Note: the PDK is modified. The flow below ran on IHP SG13G2 with a modified .lib file, in which the cells' delays, pin capacitances and power were randomly rescaled. The results are therefore not those of the original IHP SG13G2. The other PDK files (.lef, .gds, wire RC) are unchanged.

<file path="src/rtl/riscv_fetch_unit.sv">
// riscv_fetch_unit
//   Decoupled instruction fetch front end for the pipelined RV32I core.
//   It issues pipelined word fetches over a req/gnt/rvalid memory port and
//   buffers the returned instructions, each with its PC, in a prefetch FIFO.
//   A redirect flushes the FIFO, restarts fetch at the new PC, and marks the
//   responses still in flight so that they are dropped when they return.
//
// Ports
//   clk, reset_n             clock, asynchronous active-low reset
//   instr_mem_req_o/addr_o   fetch request and word-aligned address
//   instr_mem_gnt_i          request accepted this cycle
//   instr_mem_rvalid_i       in-order response valid
//   instr_mem_rd_data_i      response instruction word
//   redirect_i/redirect_pc_i flush and restart fetch at a new PC
//   instr_valid_o/ready_i    decode handshake on the FIFO head
//   instr_o/instr_pc_o       head instruction and its PC (zero while empty)
module riscv_fetch_unit #(
  parameter logic [31:0] RESET_PC        = 32'h1000,
  parameter int          FIFO_DEPTH      = 4,
  parameter int          MAX_OUTSTANDING = 2
) (
  input  logic        clk,
  input  logic        reset_n,
  output logic        instr_mem_req_o,
  output logic [31:0] instr_mem_addr_o,
  input  logic        instr_mem_gnt_i,
  input  logic        instr_mem_rvalid_i,
  input  logic [31:0] instr_mem_rd_data_i,
  input  logic        redirect_i,
  input  logic [31:0] redirect_pc_i,
  output logic        instr_valid_o,
  input  logic        instr_ready_i,
  output logic [31:0] instr_o,
  output logic [31:0] instr_pc_o
);

  localparam int OW = $clog2(MAX_OUTSTANDING + 1);
  localparam int CW = $clog2(FIFO_DEPTH + 1);
  localparam int PW = $clog2(FIFO_DEPTH);

  typedef struct packed {
    logic [31:0] pc;
    logic [31:0] instr;
  } fetch_entry_t;

  logic [31:0]   fetch_addr, resp_pc;
  logic [OW-1:0] outstanding, discard, outstanding_nxt;
  logic [CW-1:0] fifo_count;
  logic [PW-1:0] rd_ptr, wr_ptr;
  fetch_entry_t  fifo_q [FIFO_DEPTH];

  logic credit_ok, accept, rsp_ok, push, pop;
  logic [31:0] redirect_pc_aligned;

  // Byte offset of a redirect target is ignored; fetch is word aligned.
  logic unused_redirect_lsb;
  assign unused_redirect_lsb = ^redirect_pc_i[1:0];
  assign redirect_pc_aligned = {redirect_pc_i[31:2], 2'b00};

  // Only request when every in-flight response that will actually be kept
  // has a guaranteed FIFO slot; responses marked for discard need no slot.
  // Without a grant this sum can only fall, so a pending request stays up.
  always_comb begin
    credit_ok = (32'(fifo_count) + 32'(outstanding) - 32'(discard)) < 32'(FIFO_DEPTH);
  end

  assign instr_mem_req_o  = reset_n && !redirect_i &&
                            (outstanding < OW'(MAX_OUTSTANDING)) && credit_ok;
  assign instr_mem_addr_o = fetch_addr;

  assign accept = instr_mem_req_o && instr_mem_gnt_i;
  // A response with nothing outstanding is a protocol error and is ignored.
  assign rsp_ok = instr_mem_rvalid_i && (outstanding != '0);
  assign push   = rsp_ok && !redirect_i && (discard == '0);
  assign instr_valid_o = (fifo_count != '0);
  assign pop    = instr_valid_o && instr_ready_i && !redirect_i;

  assign outstanding_nxt = outstanding + OW'(accept) - OW'(rsp_ok);

  always_ff @(posedge clk or negedge reset_n) begin
    if (!reset_n) begin
      fetch_addr  <= RESET_PC;
      resp_pc     <= RESET_PC;
      outstanding <= '0;
      discard     <= '0;
      fifo_count  <= '0;
      rd_ptr      <= '0;
      wr_ptr      <= '0;
    end else begin
      outstanding <= outstanding_nxt;
      if (redirect_i) begin
        fetch_addr <= redirect_pc_aligned;
        resp_pc    <= redirect_pc_aligned;
        // Everything still in flight after this cycle belongs to the old path.
        discard    <= outstanding_nxt;
        fifo_count <= '0;
        rd_ptr     <= '0;
        wr_ptr     <= '0;
      end else begin
        if (accept) fetch_addr <= fetch_addr + 32'd4;
        if (rsp_ok && (discard != '0)) discard <= discard - OW'(1);
        if (push) begin
          resp_pc <= resp_pc + 32'd4;
          wr_ptr  <= wr_ptr + PW'(1);
        end
        if (pop) rd_ptr <= rd_ptr + PW'(1);
        fifo_count <= fifo_count + CW'(push) - CW'(pop);
      end
    end
  end

  // Storage needs no reset: fifo_count qualifies every read.
  always_ff @(posedge clk) begin
    if (push) fifo_q[wr_ptr] <= '{pc: resp_pc, instr: instr_mem_rd_data_i};
  end

  assign instr_o    = instr_valid_o ? fifo_q[rd_ptr].instr : '0;
  assign instr_pc_o = instr_valid_o ? fifo_q[rd_ptr].pc    : '0;

endmodule

</file>
<file path="config.mk">
export PLATFORM = ihp-sg13g2
export DESIGN_NAME = riscv_fetch_unit
export DESIGN_NICKNAME = d
export VERILOG_FILES = /design/src/rtl/riscv_fetch_unit.sv
export SDC_FILE = /design/constraint.sdc
export NUM_CORES = 1
export LEC_CHECK = 0
export BUFFER_PORTS_ARGS = -buffer_cell sg13g2_buf_2
export CORE_UTILIZATION = 55
export CTS_CLUSTER_SIZE = 6
export DETAILED_ROUTE_END_ITERATION = 7
export GPL_ROUTABILITY_DRIVEN = 0
export LIB_FILES = /design/modified/sg13g2_stdcell_typ_1p20V_25C.lib
export PLACE_DENSITY = 0.78
export SLEW_MARGIN = 0
export SYNTH_ARGS = -nofsm -noshare
export SYNTH_HDL_FRONTEND = slang
export SYNTH_SLANG_ARGS = --single-unit
</file>
<file path="constraint.sdc">
create_clock -name clk -period 1.6 [get_ports clk]
set_clock_uncertainty 0.15 [all_clocks]
set_input_delay 0.08 -clock clk [delete_from_list [all_inputs] [get_ports clk]]
set_output_delay 0.08 -clock clk [all_outputs]
set_load 0.005 [all_outputs]
</file>
<file path="ihp-sg13g2_excerpts/config.mk">
# Some lines of ihp-sg13g2/config.mk
# A value set with ?= is a default, which the design's own settings replace.
export DONT_USE_CELLS += \
sg13g2_lgcp_1 \
sg13g2_sighold \
sg13g2_slgcp_1 \
sg13g2_dfrbp_2
export MIN_ROUTING_LAYER    ?= Metal2
export MAX_ROUTING_LAYER    ?= Metal5
</file>
<file path="ihp-sg13g2_excerpts/tech.lef">
# Some lines of ihp-sg13g2/lef/sg13g2_tech.lef
LAYER Metal2
  TYPE ROUTING ;
  DIRECTION VERTICAL ;
  PITCH 0.48 ;
  WIDTH 0.20 ;
END Metal2
LAYER Metal3
  TYPE ROUTING ;
  DIRECTION HORIZONTAL ;
  PITCH 0.42 ;
  WIDTH 0.20 ;
END Metal3
LAYER Metal4
  TYPE ROUTING ;
  DIRECTION VERTICAL ;
  PITCH 0.48 ;
  WIDTH 0.20 ;
END Metal4
LAYER Metal5
  TYPE ROUTING ;
  DIRECTION HORIZONTAL ;
  PITCH 0.42 ;
  WIDTH 0.20 ;
END Metal5
# Some lines of ihp-sg13g2/lef/sg13g2_stdcell.lef
SITE CoreSite
  CLASS CORE ;
  SIZE 0.48 BY 3.78 ;
END CoreSite
</file>
<file path="ihp-sg13g2_excerpts/setRC.tcl">
# Some lines of ihp-sg13g2/setRC.tcl
# kohm/um and pF/um, for estimates until the routed wires are extracted.
set_layer_rc -layer Metal2 -resistance 2.53519E-03 -capacitance 1.69121E-04
set_layer_rc -layer Metal3 -resistance 1.54329E-03 -capacitance 1.82832E-04
set_layer_rc -layer Metal4 -resistance 6.31424E-04 -capacitance 1.66454E-04
set_layer_rc -layer Metal5 -resistance 6.84051E-04 -capacitance 8.57431E-05
set_wire_rc -signal -resistance 2.07259E-03 -capacitance 1.73072E-04
set_wire_rc -clock -resistance 2.48603E-03 -capacitance 1.44812E-04
</file>
<file path="ihp-sg13g2_excerpts/modified/cells.lib">
/* modified .lib: these are not the original PDK's values */
/* An excerpt, not the whole library; the values are the modified ones that the flow read. Cells:
   for some kinds of gate, the type with the most instances after synthesis of the first run. Some
   cells of the worst setup path after layout of the first run are included. Delay tables are given
   for some arcs of that path, cut to the rows and columns near its slews and loads. Of an arc's
   conditions, only those that set its delay on the path are kept. Further tables are examples, with
   their first few index points only. Everything else is left out. */
/* /design/modified/sg13g2_stdcell_typ_1p20V_25C.lib (modified) */
library (sg13g2_stdcell_typ_1p20V_25C) {
  delay_model : table_lookup;
  capacitive_load_unit (1,pf);
  leakage_power_unit : "1pW";
  time_unit : "1ns";
  voltage_unit : "1V";
  nom_voltage : 1.2;
  power_lut_template (POWER_7x7ds1) {
    variable_1 : input_transition_time;
    variable_2 : total_output_net_capacitance;
  }
  lu_table_template (TIMING_DELAY_7x7ds1) {
    variable_1 : input_net_transition;
    variable_2 : total_output_net_capacitance;
  }
  power_lut_template (passive_POWER_7x1ds1) {
    variable_1 : input_transition_time;
  }
  cell (sg13g2_a21oi_1) {
    area : 9.072;
    cell_leakage_power : 209.493;
    pin (Y) {
      direction : "output";
      function : "!((A1*A2)+B1)";
      max_capacitance : 0.3;
      timing () {
        related_pin : "A1";
        timing_sense : negative_unate;
        timing_type : combinational;
        cell_rise (TIMING_DELAY_7x7ds1) {
          index_1 ("0.0186, 0.0966, 0.174");
          index_2 ("0.001, 0.0234, 0.039");
          values ( \
            "0.0408119, 0.155472, 0.2338", \
            "0.0632036, 0.183711, 0.262409", \
            "0.0754608, 0.207453, 0.287152" \
          );
        }
      }
    }
    pin (A1) {
      direction : "input";
      capacitance : 0.0029235;
      rise_capacitance : 0.00289634;
      fall_capacitance : 0.00295066;
    }
    pin (A2) {
      direction : "input";
      capacitance : 0.00295801;
      rise_capacitance : 0.00300295;
      fall_capacitance : 0.00291307;
    }
    pin (B1) {
      direction : "input";
      capacitance : 0.00279194;
      rise_capacitance : 0.00286034;
      fall_capacitance : 0.00272356;
    }
  }
  cell (sg13g2_and2_1) {
    area : 9.072;
    cell_leakage_power : 209.167;
    pin (X) {
      direction : "output";
      function : "(A*B)";
      max_capacitance : 0.3;
      timing () {
        related_pin : "A";
        timing_sense : positive_unate;
        timing_type : combinational;
        cell_rise (TIMING_DELAY_7x7ds1) {
          index_1 ("0.0186, 0.0966");
          index_2 ("0.001, 0.0234, 0.039");
          values ( \
            "0.0762421, 0.155344, 0.205603", \
            "0.11326, 0.193482, 0.243653" \
          );
        }
      }
      internal_power () {
        related_pin : "B";
        rise_power (POWER_7x7ds1) {
          index_1 ("0.0186, 0.0966, 0.174");
          index_2 ("0.001, 0.0234");
          values ( \
            "0.00476777, 0.00501333", \
            "0.00461735, 0.00483717", \
            "0.00458995, 0.00477319" \
          );
        }
      }
    }
    pin (A) {
      direction : "input";
      capacitance : 0.00175437;
      rise_capacitance : 0.00175562;
      fall_capacitance : 0.00175311;
    }
    pin (B) {
      direction : "input";
      capacitance : 0.00174992;
      rise_capacitance : 0.00178675;
      fall_capacitance : 0.00171309;
    }
  }
  cell (sg13g2_buf_1) {
    area : 7.2576;
    cell_leakage_power : 236.078;
    pin (X) {
      direction : "output";
      function : "A";
      max_capacitance : 0.3;
    }
    pin (A) {
      direction : "input";
      capacitance : 0.00178808;
      rise_capacitance : 0.00181126;
      fall_capacitance : 0.0017649;
    }
  }
  cell (sg13g2_buf_2) {
    area : 9.072;
    pin (X) {
      direction : "output";
      function : "A";
      max_capacitance : 0.6;
      timing () {
        related_pin : "A";
        timing_sense : positive_unate;
        timing_type : combinational;
        cell_rise (TIMING_DELAY_7x7ds1) {
          index_1 ("0.0186, 0.0966, 0.174");
          index_2 ("0.001, 0.0468, 0.078");
          values ( \
            "0.0655999, 0.147656, 0.198861", \
            "0.109405, 0.192726, 0.243875", \
            "0.137748, 0.222802, 0.274029" \
          );
        }
      }
    }
    pin (A) {
      direction : "input";
      capacitance : 0.00206922;
      rise_capacitance : 0.00210377;
      fall_capacitance : 0.00203466;
    }
  }
  cell (sg13g2_dfrbpq_1) {
    area : 48.9888;
    cell_leakage_power : 1373.29;
    pin (Q) {
      direction : "output";
      function : "IQ";
      max_capacitance : 0.3;
    }
    pin (CLK) {
      direction : "input";
      capacitance : 0.00193878;
      rise_capacitance : 0.00207854;
      fall_capacitance : 0.00177571;
      internal_power () {
        rise_power (passive_POWER_7x1ds1) {
          index_1 ("0.0186, 0.0966");
          values ( \
            "0.00784323, 0.00756895" \
          );
        }
      }
    }
    pin (D) {
      direction : "input";
      capacitance : 0.000993734;
      rise_capacitance : 0.000986671;
      fall_capacitance : 0.0010008;
    }
    pin (RESET_B) {
      direction : "input";
      capacitance : 0.00356066;
      rise_capacitance : 0.00356761;
      fall_capacitance : 0.00355487;
    }
    ff (IQ,IQN) {
      clear : "RESET_B'";
      clocked_on : "CLK";
      next_state : "D";
    }
  }
  cell (sg13g2_dfrbpq_2) {
    area : 50.8032;
    pin (Q) {
      direction : "output";
      function : "IQ";
      max_capacitance : 0.6;
      timing () {
        related_pin : "CLK";
        timing_sense : non_unate;
        timing_type : rising_edge;
        cell_rise (TIMING_DELAY_7x7ds1) {
          index_1 ("0.0186, 0.0966");
          index_2 ("0.001, 0.0468, 0.078");
          values ( \
            "0.11891, 0.169864, 0.200791", \
            "0.14557, 0.196517, 0.227421" \
          );
        }
      }
    }
    pin (CLK) {
      direction : "input";
      capacitance : 0.00194534;
      rise_capacitance : 0.00208535;
      fall_capacitance : 0.001782;
    }
    pin (D) {
      direction : "input";
      capacitance : 0.000996296;
      rise_capacitance : 0.000989331;
      fall_capacitance : 0.00100327;
    }
    pin (RESET_B) {
      direction : "input";
      capacitance : 0.0035915;
      rise_capacitance : 0.00359876;
      fall_capacitance : 0.00358546;
    }
    ff (IQ,IQN) {
      clear : "RESET_B'";
      clocked_on : "CLK";
      next_state : "D";
    }
  }
  cell (sg13g2_inv_1) {
    area : 5.4432;
    cell_leakage_power : 91.9847;
    pin (Y) {
      direction : "output";
      function : "!(A)";
      max_capacitance : 0.3;
      timing () {
        related_pin : "A";
        timing_sense : negative_unate;
        timing_type : combinational;
        cell_rise (TIMING_DELAY_7x7ds1) {
          index_1 ("0.0186, 0.0966");
          index_2 ("0.001, 0.0234, 0.039");
          values ( \
            "0.0215929, 0.0891417, 0.134544", \
            "0.0418251, 0.133748, 0.180959" \
          );
        }
      }
    }
    pin (A) {
      direction : "input";
      capacitance : 0.00246601;
      rise_capacitance : 0.00251051;
      fall_capacitance : 0.00242151;
    }
  }
  cell (sg13g2_mux2_1) {
    area : 18.144;
    cell_leakage_power : 335.021;
    pin (X) {
      direction : "output";
      function : "(!S*A0)+(S*A1)";
      max_capacitance : 0.3;
      timing () {
        related_pin : "A0";
        timing_sense : positive_unate;
        timing_type : combinational;
        cell_rise (TIMING_DELAY_7x7ds1) {
          index_1 ("0.0186, 0.0966");
          index_2 ("0.001, 0.0234");
          values ( \
            "0.0575442, 0.108982", \
            "0.0834113, 0.135091" \
          );
        }
      }
      internal_power () {
        related_pin : "S";
        rise_power (POWER_7x7ds1) {
          index_1 ("0.0186, 0.0966");
          index_2 ("0.001, 0.0234");
          values ( \
            "0.010166, 0.0105923", \
            "0.0100637, 0.0104683" \
          );
        }
      }
    }
    pin (A0) {
      direction : "input";
      capacitance : 0.00208541;
      rise_capacitance : 0.00211726;
      fall_capacitance : 0.00205356;
    }
    pin (A1) {
      direction : "input";
      capacitance : 0.00216346;
      rise_capacitance : 0.00219518;
      fall_capacitance : 0.00213174;
    }
    pin (S) {
      direction : "input";
      capacitance : 0.00378773;
      rise_capacitance : 0.00382244;
      fall_capacitance : 0.00375302;
    }
  }
  cell (sg13g2_nand2_1) {
    area : 7.2576;
    cell_leakage_power : 195.802;
    pin (Y) {
      direction : "output";
      function : "!(A*B)";
      max_capacitance : 0.3;
      timing () {
        related_pin : "A";
        timing_sense : negative_unate;
        timing_type : combinational;
        cell_rise (TIMING_DELAY_7x7ds1) {
          index_1 ("0.0186, 0.0966, 0.174");
          index_2 ("0.001, 0.0234");
          values ( \
            "0.0179472, 0.0686196", \
            "0.0345274, 0.102315", \
            "0.0428016, 0.129013" \
          );
        }
      }
    }
    pin (A) {
      direction : "input";
      capacitance : 0.00213559;
      rise_capacitance : 0.00216645;
      fall_capacitance : 0.00210472;
    }
    pin (B) {
      direction : "input";
      capacitance : 0.00220381;
      rise_capacitance : 0.00229106;
      fall_capacitance : 0.00211655;
    }
  }
  cell (sg13g2_nor2_1) {
    area : 7.2576;
    cell_leakage_power : 122.727;
    pin (Y) {
      direction : "output";
      function : "!(A+B)";
      max_capacitance : 0.3;
    }
    pin (A) {
      direction : "input";
      capacitance : 0.00261498;
      rise_capacitance : 0.00259047;
      fall_capacitance : 0.00263949;
    }
    pin (B) {
      direction : "input";
      capacitance : 0.00251039;
      rise_capacitance : 0.00257378;
      fall_capacitance : 0.00244699;
    }
  }
  cell (sg13g2_nor2_2) {
    area : 10.8864;
    pin (Y) {
      direction : "output";
      function : "!(A+B)";
      max_capacitance : 0.3;
      timing () {
        related_pin : "B";
        timing_sense : negative_unate;
        timing_type : combinational;
        cell_rise (TIMING_DELAY_7x7ds1) {
          index_1 ("0.0186, 0.0966");
          index_2 ("0.001, 0.0234");
          values ( \
            "0.0245381, 0.0784606", \
            "0.0407521, 0.105261" \
          );
        }
        cell_fall (TIMING_DELAY_7x7ds1) {
          index_1 ("0.0186, 0.0966");
          index_2 ("0.001, 0.0234");
          values ( \
            "0.0156081, 0.0376122", \
            "0.0305203, 0.0687693" \
          );
        }
      }
    }
    pin (A) {
      direction : "input";
      capacitance : 0.00499086;
      rise_capacitance : 0.00495154;
      fall_capacitance : 0.00503017;
    }
    pin (B) {
      direction : "input";
      capacitance : 0.00481972;
      rise_capacitance : 0.00494596;
      fall_capacitance : 0.00469346;
    }
  }
  cell (sg13g2_nor3_2) {
    area : 16.3296;
    pin (Y) {
      direction : "output";
      function : "!(A+B+C)";
      max_capacitance : 0.6;
      timing () {
        related_pin : "C";
        timing_sense : negative_unate;
        timing_type : combinational;
        cell_rise (TIMING_DELAY_7x7ds1) {
          index_1 ("0.0186, 0.0966");
          index_2 ("0.001, 0.0468");
          values ( \
            "0.0365753, 0.200286", \
            "0.0549266, 0.223443" \
          );
        }
      }
    }
    pin (A) {
      direction : "input";
      capacitance : 0.00495333;
      rise_capacitance : 0.00489676;
      fall_capacitance : 0.0050099;
    }
    pin (B) {
      direction : "input";
      capacitance : 0.00494655;
      rise_capacitance : 0.00494513;
      fall_capacitance : 0.00494796;
    }
    pin (C) {
      direction : "input";
      capacitance : 0.00479179;
      rise_capacitance : 0.00493911;
      fall_capacitance : 0.00464446;
    }
  }
  cell (sg13g2_o21ai_1) {
    area : 9.072;
    cell_leakage_power : 207.69;
    pin (Y) {
      direction : "output";
      function : "!((A1+A2)*B1)";
      max_capacitance : 0.3;
      timing () {
        related_pin : "A2";
        timing_sense : negative_unate;
        timing_type : combinational;
        cell_fall (TIMING_DELAY_7x7ds1) {
          index_1 ("0.0186, 0.0966");
          index_2 ("0.001, 0.0234");
          values ( \
            "0.0369631, 0.125653", \
            "0.0588117, 0.158617" \
          );
        }
      }
    }
    pin (A1) {
      direction : "input";
      capacitance : 0.00266352;
      rise_capacitance : 0.0027367;
      fall_capacitance : 0.00259035;
    }
    pin (A2) {
      direction : "input";
      capacitance : 0.00263907;
      rise_capacitance : 0.00278676;
      fall_capacitance : 0.00249139;
    }
    pin (B1) {
      direction : "input";
      capacitance : 0.00253561;
      rise_capacitance : 0.0026067;
      fall_capacitance : 0.00246452;
    }
  }
  cell (sg13g2_or2_1) {
    area : 9.072;
    cell_leakage_power : 168.896;
    pin (X) {
      direction : "output";
      function : "(A+B)";
      max_capacitance : 0.3;
      timing () {
        related_pin : "A";
        timing_sense : positive_unate;
        timing_type : combinational;
        cell_rise (TIMING_DELAY_7x7ds1) {
          index_1 ("0.0186, 0.0966, 0.174");
          index_2 ("0.001, 0.0234, 0.039");
          values ( \
            "0.0467844, 0.101543, 0.137592", \
            "0.0776302, 0.132823, 0.168917", \
            "0.0975225, 0.153437, 0.189496" \
          );
        }
      }
    }
    pin (A) {
      direction : "input";
      capacitance : 0.001975;
      rise_capacitance : 0.00196744;
      fall_capacitance : 0.00198255;
    }
    pin (B) {
      direction : "input";
      capacitance : 0.0018377;
      rise_capacitance : 0.00187917;
      fall_capacitance : 0.00179622;
    }
  }
  cell (sg13g2_tiehi) {
    area : 7.2576;
    cell_leakage_power : 160.262;
    pin (L_HI) {
      direction : "output";
      function : "1";
    }
  }
  cell (sg13g2_xnor2_1) {
    area : 14.5152;
    cell_leakage_power : 338.895;
    pin (Y) {
      direction : "output";
      function : "!(A^B)";
      max_capacitance : 0.3;
      timing () {
        related_pin : "B";
        timing_sense : positive_unate;
        timing_type : combinational;
        when : "A";
        cell_rise (TIMING_DELAY_7x7ds1) {
          index_1 ("0.0186, 0.0966");
          index_2 ("0.001, 0.0234");
          values ( \
            "0.0810056, 0.160526", \
            "0.119394, 0.200708" \
          );
        }
      }
      timing () {
        related_pin : "B";
        timing_sense : non_unate;
        timing_type : combinational;
        cell_rise (TIMING_DELAY_7x7ds1) {
          index_1 ("0.0186, 0.0966");
          index_2 ("0.001, 0.0234");
          values ( \
            "0.0560966, 0.21445", \
            "0.0897725, 0.257305" \
          );
        }
      }
    }
    pin (A) {
      direction : "input";
      capacitance : 0.00505961;
      rise_capacitance : 0.00508948;
      fall_capacitance : 0.00502974;
    }
    pin (B) {
      direction : "input";
      capacitance : 0.00457948;
      rise_capacitance : 0.00459865;
      fall_capacitance : 0.00456031;
    }
  }
}
</file>
The following results are with the modified .lib, not the original.
* Word level (Yosys, flattened, before mapping)
Memories as Yosys holds them, arrays and structs flattened.
Cells that the tools add are included.
Widths: inputs -> output; s select.
** Cells by class
- Add/subtract/negate cells :: 11
- Order comparisons :: 2
- Mux-type cells :: 15
- Reduce and logical (&&, ||, !) cells :: 19
** Operator list (count)
- $mux 32 :: 6
- $add 32x3->32 const B :: 2
- $lt 32x3->1 const B :: 1
- $mux 2 :: 6
- $reduce_bool 2->1 :: 6
- $logic_and 1x1->1 :: 10
- $sub 4x2->5 :: 1
- $add 2x1->2 const B :: 2
- $add 3x2->4 :: 1
- $add 3x1->3 :: 1
- $mux 3 :: 1
- $reduce_bool 3->1 :: 1
- $sub 3x1->3 :: 1
- $add 2x1->2 :: 1
- $logic_not 2->1 :: 1
- $lt 2x2->1 const B :: 1
- $mux 1 :: 2
- $sub 2x1->2 :: 1
- $sub 2x1->2 const B :: 1
- $logic_not 1->1 :: 1
** Word-level totals
- Bits in registers :: 75
- Bits in writable memories :: 256
- Input bits :: 70
- Output and inout bits :: 98
- Logic and storage cells :: 55
- Memories :: 1
** Memories
- fifo_q :: words 4, bits a word 64, rd ports 1, clocked after Yosys merged registers in 0, write ports 1, RTL line 50 : fetch_entry_t fifo_q [FIFO_DEPTH];

* Logic depth before layout (Yosys ltp)
Gate-level depths: netlist of the first run.
- Depth in word-level cells :: 8
- Mapped depth :: 11

* Least setup slack after synthesis of the first run
No wires, ideal clock.
- Path kind :: register to register
- Start :: register outstanding[1]
- End :: register fetch_addr[17], in the netlist instr_mem_addr_o[17]
- Library setup time :: 0.094 ns
- Data arrival time :: 1.184 ns
- Required time :: 1.356 ns
- Setup slack :: 0.172 ns
- Stages on the path, launching flop included :: 11
- Buffers on the path :: 3
- Cells stage by stage :: dfrbpq_1 buf_16 xnor2_1 xnor2_1 a21oi_2 mux2_1 buf_8 and2_1 buf_4 or3_1 a221oi_1
** On the way
- Longest elaborated chain between the ends :: 6
- Elaborated cells on any way between the ends :: 8
- Classes of those cells :: 2 x add/sub; 2 x order compare; 4 x reduce/logical
** Ends and longest elaborated chain
- start: declaration :: RTL line 47 : logic [OW-1:0] outstanding, discard, outstanding_nxt;
- start signal: assignment :: RTL line 90 : outstanding <= outstanding_nxt;
- $add 3x2->4 :: RTL line 64 : credit_ok = (32'(fifo_count) + 32'(outstanding) - 32'(discard)) < 32'(FIFO_DEPTH);
- $sub 4x2->5 :: RTL line 64
- $lt 32x3->1 :: RTL line 64
- $logic_and 1x1->1 (*) :: RTL line 68 : (outstanding < OW'(MAX_OUTSTANDING)) && credit_ok;
- $logic_and 1x1->1 (*) :: RTL line 71 : assign accept = instr_mem_req_o && instr_mem_gnt_i;
- $reduce_bool 2->1 (no source line) (*)
- end signal: assignment :: RTL line 92 : fetch_addr <= redirect_pc_aligned;
- end signal: assignment :: RTL line 100 : if (accept) fetch_addr <= fetch_addr + 32'd4;
- end: declaration :: RTL line 46 : logic [31:0] fetch_addr, resp_pc;
Mark *: on every way between the ends. The rest lies on a longest branch, timed or not.
A chain may end at the register's enable or synchronous reset.

* Final worst setup path of the first run
- Start :: register outstanding[1]
- End :: output instr_mem_req_o
** On the way
- Longest elaborated chain between the ends :: 4
- Elaborated cells on any way between the ends :: 6
- Classes of those cells :: 2 x add/sub; 2 x order compare; 2 x reduce/logical
** Ends and longest elaborated chain
- $add 3x2->4 :: RTL line 64
- $sub 4x2->5 :: RTL line 64
- $lt 32x3->1 :: RTL line 64
- $logic_and 1x1->1 (*) :: RTL line 68
- end: declaration :: RTL line 24 : output logic instr_mem_req_o,
Marked as above.

* Cells and area after synthesis of the first run, for the excerpt's cell types
** Cells by type
- dfrbpq_1 :: count 319, total area 15627.4 um^2
- mux2_1 :: count 261, total area 4735.6 um^2
- buf_1 :: count 82, total area 595.1 um^2
- and2_1 :: count 73, total area 662.3 um^2
- a21oi_1 :: count 54, total area 489.9 um^2
- nor2_1 :: count 46, total area 333.8 um^2
- nand2_1 :: count 37, total area 268.5 um^2
- inv_1 :: count 34, total area 185.1 um^2
- buf_2 :: count 29, total area 263.1 um^2
- xnor2_1 :: count 20, total area 290.3 um^2
- o21ai_1 :: count 12, total area 108.9 um^2
- or2_1 :: count 12, total area 108.9 um^2
- nor3_2 :: count 1, total area 16.3 um^2
- tiehi :: count 1, total area 7.3 um^2
- other types (24) :: count 237, total area 4483.3 um^2
- all cells :: count 1218, total area 28175.8 um^2

* Slew, load and delay along the final worst setup path of the first run
Loads are pin plus wire capacitance. Wire resistance can move a delay away from a plain table lookup.
** Start of the path
- Path kind :: register to output
- Clock arrival at the launching flip-flop :: 0.3648 ns
** Arcs
- dfrbpq_2 :: timing arc CLK->Q, edge in and out rise->rise, wire delay to the input 0.0000 ns, input transition 0.0274 ns, output load 0.0138 pF, cell delay 0.1362 ns
- xnor2_1 :: timing arc B->Y, edge in and out rise->rise, wire delay to the input 0.0002 ns, input transition 0.0294 ns, output load 0.0052 pF, cell delay 0.1012 ns
- xnor2_1 :: timing arc B->Y, edge in and out rise->rise, wire delay to the input 0.0000 ns, input transition 0.0857 ns, output load 0.0125 pF, cell delay 0.1704 ns
- buf_2 :: timing arc A->X, edge in and out rise->rise, wire delay to the input 0.0002 ns, input transition 0.1593 ns, output load 0.0145 pF, cell delay 0.1572 ns
- nor2_2 :: timing arc B->Y, edge in and out rise->fall, wire delay to the input 0.0003 ns, input transition 0.0525 ns, output load 0.0080 pF, cell delay 0.0312 ns
- nor2_2 :: timing arc B->Y, edge in and out fall->rise, wire delay to the input 0.0001 ns, input transition 0.0318 ns, output load 0.0124 pF, cell delay 0.0556 ns
- xnor2_1 :: timing arc B->Y, edge in and out rise->rise, wire delay to the input 0.0001 ns, input transition 0.0566 ns, output load 0.0044 pF, cell delay 0.1118 ns
- o21ai_1 :: timing arc A2->Y, edge in and out rise->fall, wire delay to the input 0.0000 ns, input transition 0.0858 ns, output load 0.0073 pF, cell delay 0.0835 ns
- nor3_2 :: timing arc C->Y, edge in and out fall->rise, wire delay to the input 0.0001 ns, input transition 0.0656 ns, output load 0.0071 pF, cell delay 0.0696 ns
- buf_2 :: timing arc A->X, edge in and out rise->rise, wire delay to the input 0.0001 ns, input transition 0.0672 ns, output load 0.0089 pF, cell delay 0.1071 ns
** End of the path
- Data arrival time :: 1.3898 ns
- Required time :: 1.3700 ns
- Setup slack :: -0.0198 ns

The following results are with the modified .lib, not the original.
==> results_dict.tcl, run 1 <==
set metrics [dict create \
    crit_arrival_ns 1.39 \
    viasPerCell 5.83 \
    ys.flop_type "dfrbpq_1" \
    path_cells "xnor2_1, xnor2_1, buf_2, nor2_2, nor2_2, xnor2_1, o21ai_1, nor3_2, buf_2" \
    startpoint_type "flop" \
    holdCritPathClass "input port to flop" \
    grt_overflow 0 \
    maxCapViolCount 0 \
    maxSlewHeadroom_pct 87.7 \
    critPathBufInv 2 \
    p_sw_share_pct 17.8 \
    dr.pass1.iters 5 \
    fmax_mhz 617 \
    power_frac_comb_pct 12.6 \
    drc 0 \
    clkSlewWorstSetupHoldPaths_ns 0.03 \
    cts_buffer_depth 3 \
    crit_required_ns 1.37 \
    cpMostUsedCell "xnor2_1" \
    cts_tree "built" \
    insertion_delay_ns 0.36 \
    numCtsBuffers 63 \
    ant_nets 0 \
    drive_above_1_share_pct 17.3 \
    numPortBuffers 161 \
    fin_ws_ns -0.0198 \
    ir_drop_uv 7800 \
    htree_num_levels 3 \
    power_frac_clock_pct 38.0 \
    syn-cell-area_sq_mm 0.0282 \
    nFillCells 2005 \
    row_count 59 \
    grt_pass1_vias 11200 \
    grt_pass1_wl_mm 80.1 \
    crit_type "flop to primary output" \
    power.share.sequential_pct 49.5 \
    die_h_um 261 \
    cts_sinks 319 \
    antenna_found_initial 0 \
    slowest_stage "xnor2_1" \
    synth_cell_types 38 \
    synth_mux_area_share_pct 25.2 \
    core_area_sq_mm 0.0503 \
    grt_max_degree 9 \
    die-area_sq_mm 0.0683 \
    area_growth_pct 26.6 \
    synth_simple_gate_area_share_pct 9.30 \
    p_total_mw 18.3 \
    p_int_mw 15.0 \
    wire_per_inst_um 29.0 \
    p_leak_nw 3070 \
    status "complete, but fails checks" \
    syn_area_per_cell_sq_um 23.1 \
    ioPinCount 168 \
    initial_core_util_pct 56.0 \
    route.final.wire_length_mm 52.0 \
    pwr_density_cell_mw_per_mm2 512 \
    r2r_slack_ns 0.02 \
    worstMarginPinSlew_ns 0.307 \
    path_delay_family "XOR/XNOR gates" \
    synth_comb_area_leader "multiplexers" \
    fin_crit_ns 1.62 \
    maxSlewViolCount 0 \
    yosys_warnings 1 \
    ys_seq_area_share_pct 55.5 \
    end_kind "primary output" \
    die_w_um 261 \
    antenna_cells 0 \
    cts_root_buffer "buf_8" \
    finalHoldViolCount 0 \
    finalCritPeriodShare_pct 101 \
    rsz0062_at_grt "yes" \
    synth_seq_cells 319 \
    synth_compound_area_share_pct 3.28 \
    setup_total_negative_slack_ns -0.0198 \
    switchingPower_mw 3.25 \
    drt_iter0_drc 504 \
    grt_usage_pct 9.84 \
    synth_xor_area_share_pct 2.06 \
    setup_viol 1 \
    fanout_violations 0 \
    syn_inst 1218 \
    taps 0 \
    dp_hpwl_mm 38.0 \
    cp_max_fo 3 \
    cpPeakStageDelay_ns 0.17 \
    violations "negative setup slack" \
    vias 10400 \
    fin_nets 1860 \
]
## logic make-up after synthesis
group	count (synthesis)
buffers and inverters	160
flip-flops	319
AO/OA/AOI/OAI	89
AND/OR/NAND/NOR	285
other	2
multiplexers	323
XOR/XNOR	40
## layout by cell type (no fill, tap or decap), types with 7 or more instances in the layout
| master | count |
|---|---|
| nand2b_1 | 7 |
| nand2_1 | 37 |
| a221oi_1 | 17 |
| buf_4 | 12 |
| or2_1 | 12 |
| dlygate4sd3_1 | 68 |
| o21ai_1 | 12 |
| mux2_1 | 260 |
| a21oi_1 | 52 |
| nor2b_1 | 14 |
| nor3_1 | 27 |
| nand4_1 | 12 |
| xor2_1 | 20 |
| buf_1 | 97 |
| nor2_1 | 43 |
| buf_2 | 199 |
| buf_16 | 56 |
| mux4_1 | 62 |
| buf_8 | 17 |
| xnor2_1 | 20 |
| nand3_1 | 21 |
| tiehi | 248 |
| and2_1 | 71 |
| and4_1 | 14 |
| dfrbpq_1 | 315 |
| inv_1 | 33 |
## what timing repair did
item                                    CTS  global route
hold endpoints to repair                208             0
resized for setup                        25            41
hold buffers                             68             0
setup buffers                             3             9
endpoints found under the setup margin   42           247
pin swaps                                 5             7
## cell usage after synthesis (all sizes together) (17+ instances only)
library cell | number | share of area [%]
nand3 | 21 | 0.68
dfrbpq | 319 | 55
and2 | 73 | 2.4
mux2 | 261 | 17
mux4 | 62 | 8.4
inv | 35 | 0.68
xor2 | 20 | 1.0
buf | 125 | 4.0
a21oi | 56 | 1.8
nand2 | 38 | 0.99
xnor2 | 20 | 1.0
a221oi | 17 | 0.88
nor3 | 31 | 1.0
nor2 | 46 | 1.2
## worst register-to-register path: stages, from the launching register on
cell and delay [ns]:
dfrbpq_2 0.14, xnor2_1 0.10, xnor2_1 0.17, buf_2 0.16
buf_1 0.10, o21ai_1 0.08, mux2_2 0.15, nand2_2 0.07
buf_1 0.13, and4_1 0.20, a221oi_1 0.04
## layer usage
| layer | wire length, um | track usage (%) | vias to the layer above | share of wire [%] |
|---|---|---|---|---|
| Metal1 | - | - | 5515 | - |
| Metal5 | 15 | 0 | - | 0.029 |
| Metal3 | 22400 | 15.2 | 169 | 43 |
| Metal4 | 903 | 0.145 | 3 | 1.7 |
| Metal2 | 28700 | 25.0 | 4762 | 55 |
## cell type report
type | count | area, sq um | share of cell area, %
repair buffers | 382 | 3950 | 11.1
inverters | 35 | 194 | 0.544
flip-flops and latches | 319 | 15600 | 43.8
clock buffers | 67 | 2790 | 7.81
tie cells | 252 | 1830 | 5.13
multi-input cells | 737 | 11300 | 31.6
## metrics by stage
stage | setup slack [ns] | instance area (sq um) | instances | utilization, % | hold WS [ns]
finish | -0.0198 | 35700 | 1792 | 70.9 | 0.0481
global route | -0.125 | 35700 | 1792 | 70.9 | 0.0283
CTS | -0.0310 | 35400 | 1784 | 70.5 | 0.0174
detailed placement | 0.0111 | 31400 | 1646 | 62.4 | 0.0466
global placement | 0.0432 | 31400 | 1646 | 62.4 | 0.0423
floorplan | 0.172 | 30000 | 1468 | - | -0.00112
## final timing paths
| check | startpoint | end | cells after the start |
|---|---|---|---|
| min | instr_mem_gnt_i | instr_mem_addr_o[5]$_DFFE_PN0P_ | 6 |
| min reg2reg | fifo_q[3][44]$_DFFE_PP_ | fifo_q[3][44]$_DFFE_PP_ | 2 |
| max | outstanding[1]$_DFF_PN0_ | instr_mem_req_o | 9 |
| max in group asynchronous | reset_n | rd_ptr[1]$_DFFE_PN0P_ | 5 |
| max reg2reg | outstanding[1]$_DFF_PN0_ | instr_mem_addr_o[7]$_DFFE_PN0P_ | 10 |
| min in group asynchronous | reset_n | instr_mem_addr_o[24]$_DFFE_PN0P_ | 2 |
## power by group through the flow
stage	Clock [mW]	Sequential [mW]	Combinational (mW)
4_1_cts	6.98	9.04	2.27
6_report	6.94	9.04	2.29
5_1_grt	7.30	9.12	2.48
3_5_place_dp	0	9.10	2.14
3_3_place_gp	0	9.05	2.10
2_1_floorplan	0	8.87	1.71
## registers in the layout, summed over array words and instances, names as in the netlist
name,flops
fifo_q,248
instr_mem_addr_o,30
resp_pc,30
fifo_count,3
discard,2
outstanding,2
rd_ptr,2
wr_ptr,2
Note: power is estimated with default switching activity, not from simulation.
==> inputs of run 2 (changes only) <==
--- a/config.mk
+++ b/config.mk
@@ -5,13 +5,15 @@
 export SDC_FILE = /design/constraint.sdc
 export NUM_CORES = 1
 export LEC_CHECK = 0
-export BUFFER_PORTS_ARGS = -buffer_cell sg13g2_buf_2
+export CAP_MARGIN = 20
+export CORE_ASPECT_RATIO = 0.5
 export CORE_UTILIZATION = 55
 export CTS_CLUSTER_SIZE = 6
 export DETAILED_ROUTE_END_ITERATION = 7
+export DONT_BUFFER_PORTS = 1
 export GPL_ROUTABILITY_DRIVEN = 0
 export LIB_FILES = /design/modified/sg13g2_stdcell_typ_1p20V_25C.lib
-export PLACE_DENSITY = 0.78
+export PLACE_DENSITY = 0.74
 export SLEW_MARGIN = 0
 export SYNTH_ARGS = -nofsm -noshare
 export SYNTH_HDL_FRONTEND = slang
The following results are with the modified .lib, not the original.
==> run 2 against run 1 <==
Against the previous run:
- the flow finishes with violations (max-fanout violations)
- sequential share of layout area grew 1.2 points
- setup slack gained 0.082 ns
- critical path type is now flop to flop
- first-iteration DRC count shrank 6.9%
- die area grew 1.4%
- combinational power shrank 3%
==> results_dict.tcl, run 2 (same netlist as run 1, synthesis figures left out) <==
set metrics [dict create \
    status "complete, but fails checks" \
    violations "max-fanout violations" \
    cpMostUsedCell "xnor2_1" \
    vias 9984 \
    die_h_um 195 \
    maxCapViolCount 0 \
    numCtsBuffers 63 \
    instances_no_fill 1630 \
    finalCritPeriodShare_pct 96.1 \
    pre_cts_slack_ns -0.0188 \
    fanout_violations 2 \
    largest_reg_flops 248 \
    die-area_sq_mm 0.0693 \
    finalHoldViolCount 0 \
    route.final.wire_length_mm 52.6 \
    r2r-end "instr_mem_addr_o[9]$_DFFE_PN0P_" \
    drt_iter0_drc 469 \
    cp_max_fo 7 \
    r2r_slack_ns 0.06 \
    maxSlewViolCount 0 \
    rsz0062_at_grt "yes" \
    core_area_sq_mm 0.0495 \
    fin_ws_ns 0.0624 \
    numPortBuffers 0 \
    wire_per_inst_um 32.3 \
    nFillCells 1973 \
    dr_wl_metal4_mm 1.07 \
    cpPeakStageDelay_ns 0.18 \
    maxSlewHeadroom_pct 87.2 \
    crit_required_ns 1.68 \
    antenna_cells 0 \
    fin_nets 1698 \
    startpoint_type "flop" \
    row_count 41 \
    pwr_density_cell_mw_per_mm2 537 \
    place_area_sq_mm 0.0298 \
    max_flop_register "fifo_q" \
    viasPerCell 6.13 \
    slowest_stage "xnor2_1" \
    area_growth_pct 23.2 \
    setup_viol 0 \
    cts_root_buffer "buf_16" \
    antenna_found_initial 0 \
    initial_core_util_pct 56.9 \
    setup_total_negative_slack_ns 0 \
    path_delay_family "XOR/XNOR gates" \
    cts_buffer_depth 3 \
    final_util_pct 70.0 \
    layout_common_cells "dfrbpq_1 (317), mux2_1 (260), tiehi (248), dlygate4sd3_1 (95), and2_1 (71)" \
    setup.worst_path.start "discard[1]$_DFFE_PN0P_" \
    holdCritPathClass "input port to primary output" \
    fmax_mhz 650 \
    ioPinCount 168 \
    taps 0 \
    p_leak_nw 3110 \
    ir_drop_uv 5730 \
    metal2_length_mm 28.1 \
    htree_num_levels 3 \
    grt_pass1_vias 10900 \
    dp_cells 1460 \
    critPathBufInv 2 \
    insertion_delay_ns 0.31 \
    r2r-start "discard[1]$_DFFE_PN0P_" \
    crit_end "instr_mem_addr_o[9]$_DFFE_PN0P_" \
    layout_commonest_cell "dfrbpq_1" \
    crit_arrival_ns 1.62 \
    clkSlewWorstSetupHoldPaths_ns 0.03 \
    grt_overflow 0 \
    die_w_um 355 \
    path_cells "xnor2_1, xnor2_1, a21oi_2, buf_1, mux2_2, buf_4, a21oi_1, xor2_1, mux2_1" \
    grt_pass1_wl_mm 79.8 \
    worstMarginPinSlew_ns 0.322 \
    cts_sinks 319 \
    ff2ff_path_depth 9 \
    worst-path-stages 9 \
    end_kind "flop" \
    grt_max_degree 86 \
    drive_above_1_share_pct 8.83 \
    design_area_sq_mm 0.0347 \
    cts_tree "built" \
    grt_usage_pct 9.66 \
    dp_hpwl_mm 37.7 \
    crit_type "flop to flop" \
    dr.pass1.iters 5 \
    drc 0 \
    fin_crit_ns 1.54 \
    ant_nets 0 \
    metal3RoutedLength_mm 23.5 \
]
==> run 2: metal layers <==
metal   global-route usage (%)  part of all wire (%)
Metal2                    23.4                    53
Metal3                    15.7                    45
Metal4                   0.227                   2.0
Metal5                       0                     0
==> run 2: final cells by class <==
cell class              instances  area [sq um]  share of cell area (%)
clock buffers                  67          2980                    8.59
inverters                      35           192                   0.554
tie cells                     252          1830                    5.27
multi-input cells             737         11300                    32.4
flip-flops and latches        319         15600                    45.0
repair buffers                220          2810                    8.11
==> run 2: worst min-delay path by stage <==
stage,startpoint,to,slack [ns],cells past startpoint
global route,reset_n,instr_mem_addr_o[5]$_DFFE_PN0P_,0.05,6
global placement,instr_mem_rvalid_i,discard[1]$_DFFE_PN0P_,-0.004,1
CTS,redirect_i,resp_pc[24]$_DFFE_PN0P_,-0.33,1
finish,redirect_i,instr_mem_req_o,0.04,1
detailed placement,redirect_i,fifo_count[1]$_DFF_PN0_,0.001,1
floorplan,reset_n,discard[0]$_DFFE_PN0P_,-0.001,0
==> run 2: per-stage QoR <==
step	total power [mW]	hold WS, ns
6_report	18.6	0.0431
5_1_grt	19.3	0.0484
4_1_cts	18.6	-0.328
3_5_place_dp	11.0	0.00144
3_3_place_gp	10.9	-0.00351
2_1_floorplan	10.6	-0.00112
==> run 2: power breakdown <==
group          internal (mW)  total (mW)  switching [mW]
clock network           5.22        7.39            2.17
logic                   1.51        2.21           0.699
registers               8.64        9.05           0.412
==> run 2: what timing repair did <==
item	4_1_cts	5_1_grt
resized for setup	6	42
setup buffers	1	3
pin swaps	1	6
setup endpoints to repair	19	207
hold endpoints to repair	273	96
hold buffers	82	17
==> run 2: worst register-to-register path, stage delays in order, from the launching register on <==
cell and delay, ns:
dfrbpq_2 0.15, xnor2_1 0.14, xnor2_1 0.18, a21oi_2 0.11, buf_1 0.11, mux2_2 0.17, buf_4 0.13, a21oi_1 0.09
xor2_1 0.15, mux2_1 0.08
==> inputs of run 3 (changes only) <==
--- a/config.mk
+++ b/config.mk
@@ -5,15 +5,16 @@
 export SDC_FILE = /design/constraint.sdc
 export NUM_CORES = 1
 export LEC_CHECK = 0
+export ABC_AREA = 1
 export CAP_MARGIN = 20
 export CORE_ASPECT_RATIO = 0.5
-export CORE_UTILIZATION = 55
+export CORE_UTILIZATION = 60
 export CTS_CLUSTER_SIZE = 6
 export DETAILED_ROUTE_END_ITERATION = 7
 export DONT_BUFFER_PORTS = 1
 export GPL_ROUTABILITY_DRIVEN = 0
 export LIB_FILES = /design/modified/sg13g2_stdcell_typ_1p20V_25C.lib
-export PLACE_DENSITY = 0.74
+export PLACE_DENSITY = 0.8
 export SLEW_MARGIN = 0
 export SYNTH_ARGS = -nofsm -noshare
 export SYNTH_HDL_FRONTEND = slang
The following results are with the modified .lib, not the original.
==> run 3 against run 2 <==
Against the previous run:
- the run ends with max-fanout violations, negative setup slack unresolved
- synthesized area about the same
- routed wire length increased by 20%
- synthesized cell count increased by 46%
- flip-flop and latch count unchanged
- power increased by 18%
- sequential power increased by 10%
- setup slack got worse by 0.32 ns
- design area increased by 3.7%
- final cell count increased by 44%
- global-route usage increased by 2.3 points
- combinational power increased by 100%
- largest cell class unchanged
==> results_dict.tcl, run 3 <==
set metrics [dict create \
    maxSlewHeadroom_pct 90.0 \
    yosys_warnings 1 \
    ff2ff_path_depth 16 \
    dp_hpwl_mm 41.5 \
    die-area_sq_mm 0.0642 \
    dr.pass1.iters 5 \
    viasPerCell 6.10 \
    crit_type "flop to flop" \
    syn_inst 1784 \
    synth.top_cell.area_share_pct 55.5 \
    setup_viol 240 \
    fin_ws_ns -0.260 \
    grt_pass1_wl_mm 93.3 \
    drt_iter0_drc 1104 \
    synth_xor_area_share_pct 0.825 \
    cp_max_fo 4 \
    crit_required_ns 1.68 \
    synth_comb_area_leader "compound AO/OA/AOI/OAI gates" \
    power_frac_comb_pct 20.6 \
    drive_above_1_share_pct 9.01 \
    cts_sinks 319 \
    p_leak_nw 2320 \
    p_total_mw 22.0 \
    synth_largest_area_cell "dfrbpq_1" \
    taps 0 \
    ant_nets 0 \
    antenna_cells 0 \
    metal2_length_mm 32.3 \
    metal3RoutedLength_mm 26.2 \
    grt_overflow 0 \
    fin_crit_ns 1.86 \
    synth_area_leaders "dfrbpq_1 (56%), o21ai_1 (11%), nand2_1 (9.3%)" \
    cts_root_buffer "buf_16" \
    layout_commonest_cell "nand2_1" \
    cpPeakStageDelay_ns 0.19 \
    synth_seq_cells 319 \
    fmax_mhz 538 \
    rsz0062_at_grt "yes" \
    ys.flop_type "dfrbpq_1" \
    grt_pass1_vias 13600 \
    largest_reg_flops 248 \
    hold_depth 2 \
    insertion_delay_ns 0.32 \
    dr_wl_metal4_mm 4.61 \
    area_growth_pct 27.9 \
    crit_arrival_ns 1.94 \
    worstMarginPinSlew_ns 0.252 \
    slowest_stage "nand4_1" \
    grt_usage_pct 11.9 \
    ys_seq_area_share_pct 55.5 \
    die_h_um 188 \
    finalHoldViolCount 0 \
    synth_compound_area_share_pct 17.1 \
    power_frac_clock_pct 34.0 \
    finalCritPeriodShare_pct 116 \
    startpoint_type "flop" \
    fanout_violations 2 \
    syn_area_per_cell_sq_um 15.8 \
    ir_drop_uv 7820 \
    fin_nets 2405 \
    synthTopCellsByCount "nand2_1 (361), o21ai_1 (344), dfrbpq_1 (319), inv_1 (164), a21oi_1 (138)" \
    synth_mux_area_share_pct 4.00 \
    route.final.wire_length_mm 63.2 \
    drc 0 \
    path_cells "inv_4, nor3_2, nand4_1, nor3_2, nand4_1, nor3_2, nand4_1, nor3_2, nand4_1, nor2b_2, nand4_1, nor2b_2, nand3_1, nand2b_2, nand3_1, nand2_1" \
    switchingPower_mw 5.48 \
    synth_most_common_cell "nand2_1" \
    die_w_um 341 \
    wire_per_inst_um 27.0 \
    holdPathEnd "fifo_q[1][18]$_DFFE_PP_" \
    status "complete, but fails checks" \
    end_kind "flop" \
    r2r-end "instr_mem_addr_o[31]$_DFFE_PN0P_" \
    initial_core_util_pct 60.9 \
    layout_common_cells "nand2_1 (353), o21ai_1 (344), dfrbpq_1 (310), tiehi (248), buf_1 (192)" \
    syn-cell-area_sq_mm 0.0282 \
    maxCapViolCount 0 \
    numPortBuffers 0 \
    place_area_sq_mm 0.0308 \
    cpMostUsedCell "nand4_1" \
    antenna_found_initial 1 \
    design_area_sq_mm 0.0360 \
    pwr_density_cell_mw_per_mm2 611 \
    grt_max_degree 73 \
    clkSlewWorstSetupHoldPaths_ns 0.03 \
    r2r-start "instr_mem_addr_o[4]$_DFFE_PN0P_" \
    row_count 40 \
    vias 14300 \
    r2r_slack_ns -0.26 \
    hold_path.startpoint "fifo_q[1][18]$_DFFE_PP_" \
    p_int_mw 16.5 \
    max_flop_register "fifo_q" \
    holdCritPathClass "flop to flop" \
    synth_simple_gate_area_share_pct 15.6 \
    cts_buffer_depth 3 \
    violations "max-fanout violations, negative setup slack" \
    core_area_sq_mm 0.0462 \
    power.share.sequential_pct 45.4 \
    nFillCells 1758 \
    maxSlewViolCount 0 \
    ioPinCount 168 \
    synth_cell_types 30 \
    htree_num_levels 3 \
    p_sw_share_pct 24.9 \
    cts_tree "built" \
    numCtsBuffers 63 \
]
run 3: cell count changes after synthesis, moves of 73 or more:
cell	before	now
inv_1	34	164
and2_1	73	0
nand2_1	37	361
o21ai_1	12	344
mux2_1	261	62
a21oi_1	54	138
run 3: how the worst max path moves through the flow:
stage / end / startpoint / cells past startpoint
floorplan: instr_mem_addr_o[28]$_DFFE_PN0P_ / instr_mem_addr_o[2]$_DFFE_PN0P_ / 16
global placement: instr_mem_addr_o[31]$_DFFE_PN0P_ / instr_mem_addr_o[5]$_DFFE_PN0P_ / 16
detailed placement: instr_mem_addr_o[31]$_DFFE_PN0P_ / instr_mem_addr_o[4]$_DFFE_PN0P_ / 16
CTS: instr_mem_addr_o[31]$_DFFE_PN0P_ / instr_mem_addr_o[4]$_DFFE_PN0P_ / 16
global route: resp_pc[31]$_DFFE_PN0P_ / resp_pc[4]$_DFFE_PN0P_ / 16
finish: instr_mem_addr_o[31]$_DFFE_PN0P_ / instr_mem_addr_o[4]$_DFFE_PN0P_ / 16
run 3: power groups by stage:
stage	combinational (mW)	clock, mW	sequential (mW)
6_report	4.53	7.47	9.98
3_5_place_dp	3.91	0	9.98
2_1_floorplan	2.79	0	9.71
4_1_cts	4.19	7.48	9.93
3_3_place_gp	3.79	0	9.93
5_1_grt	5.04	7.82	10.1
run 3: critical path, delay by kind of cell (launching register included):
| kind | cells | cell delay, ns |
|---|---|---|
| buffers and inverters | 1 | 0.03 |
| DFF | 1 | 0.14 |
| and+or+nand+nor | 15 | 1.46 |
run 3: layout make-up:
cell class                      instances  area [sq um]  share of cell area [%]
Clock buffer                           73          3020                    8.40
Tie cell                              252          1830                    5.08
Timing Repair Buffer                  371          3930                    10.9
Inverter                              166           940                    2.61
Multi-Input combinational cell       1162         10600                    29.5
Sequential cell                       319         15600                    43.5
run 3: kinds of logic after synthesis:
kind of cell	Yosys count
other cells	2
compound gates	522
mux	62
xor+xnor	16
flops	319
simple gates	562
buf+inv	301
run 3: timing repair:
action	4_1_cts	5_1_grt
hold buffers	85	5
gates resized for setup	24	70
pin swaps	2	7
setup buffers	17	30
hold endpoints to repair	270	125
setup endpoints to repair	88	152
run 3: through the flow:
step	setup slack (ns)	utilization (%)	hold slack, ns	TNS, ns	std cells
3_5_place_dp	-0.155	66.7	0.00147	-1.24	2143
2_1_floorplan	-0.178	-	-0.00665	-0.930	2034
4_1_cts	-0.106	76.6	-0.349	-0.596	2318
6_report	-0.260	77.9	0.0518	-26.46	2343
3_3_place_gp	-0.0817	66.7	-0.00422	-0.391	2142
5_1_grt	-0.378	77.9	0.0440	-57.64	2343
run 3: per-layer routing:
| metal | GRT usage [%] | part of all wire [%] |
|---|---|---|
| Metal2 | 30.2 | 51 |
| Metal3 | 18.3 | 41 |
| Metal4 | 0.497 | 7.3 |
| Metal5 | 0 | 0.092 |
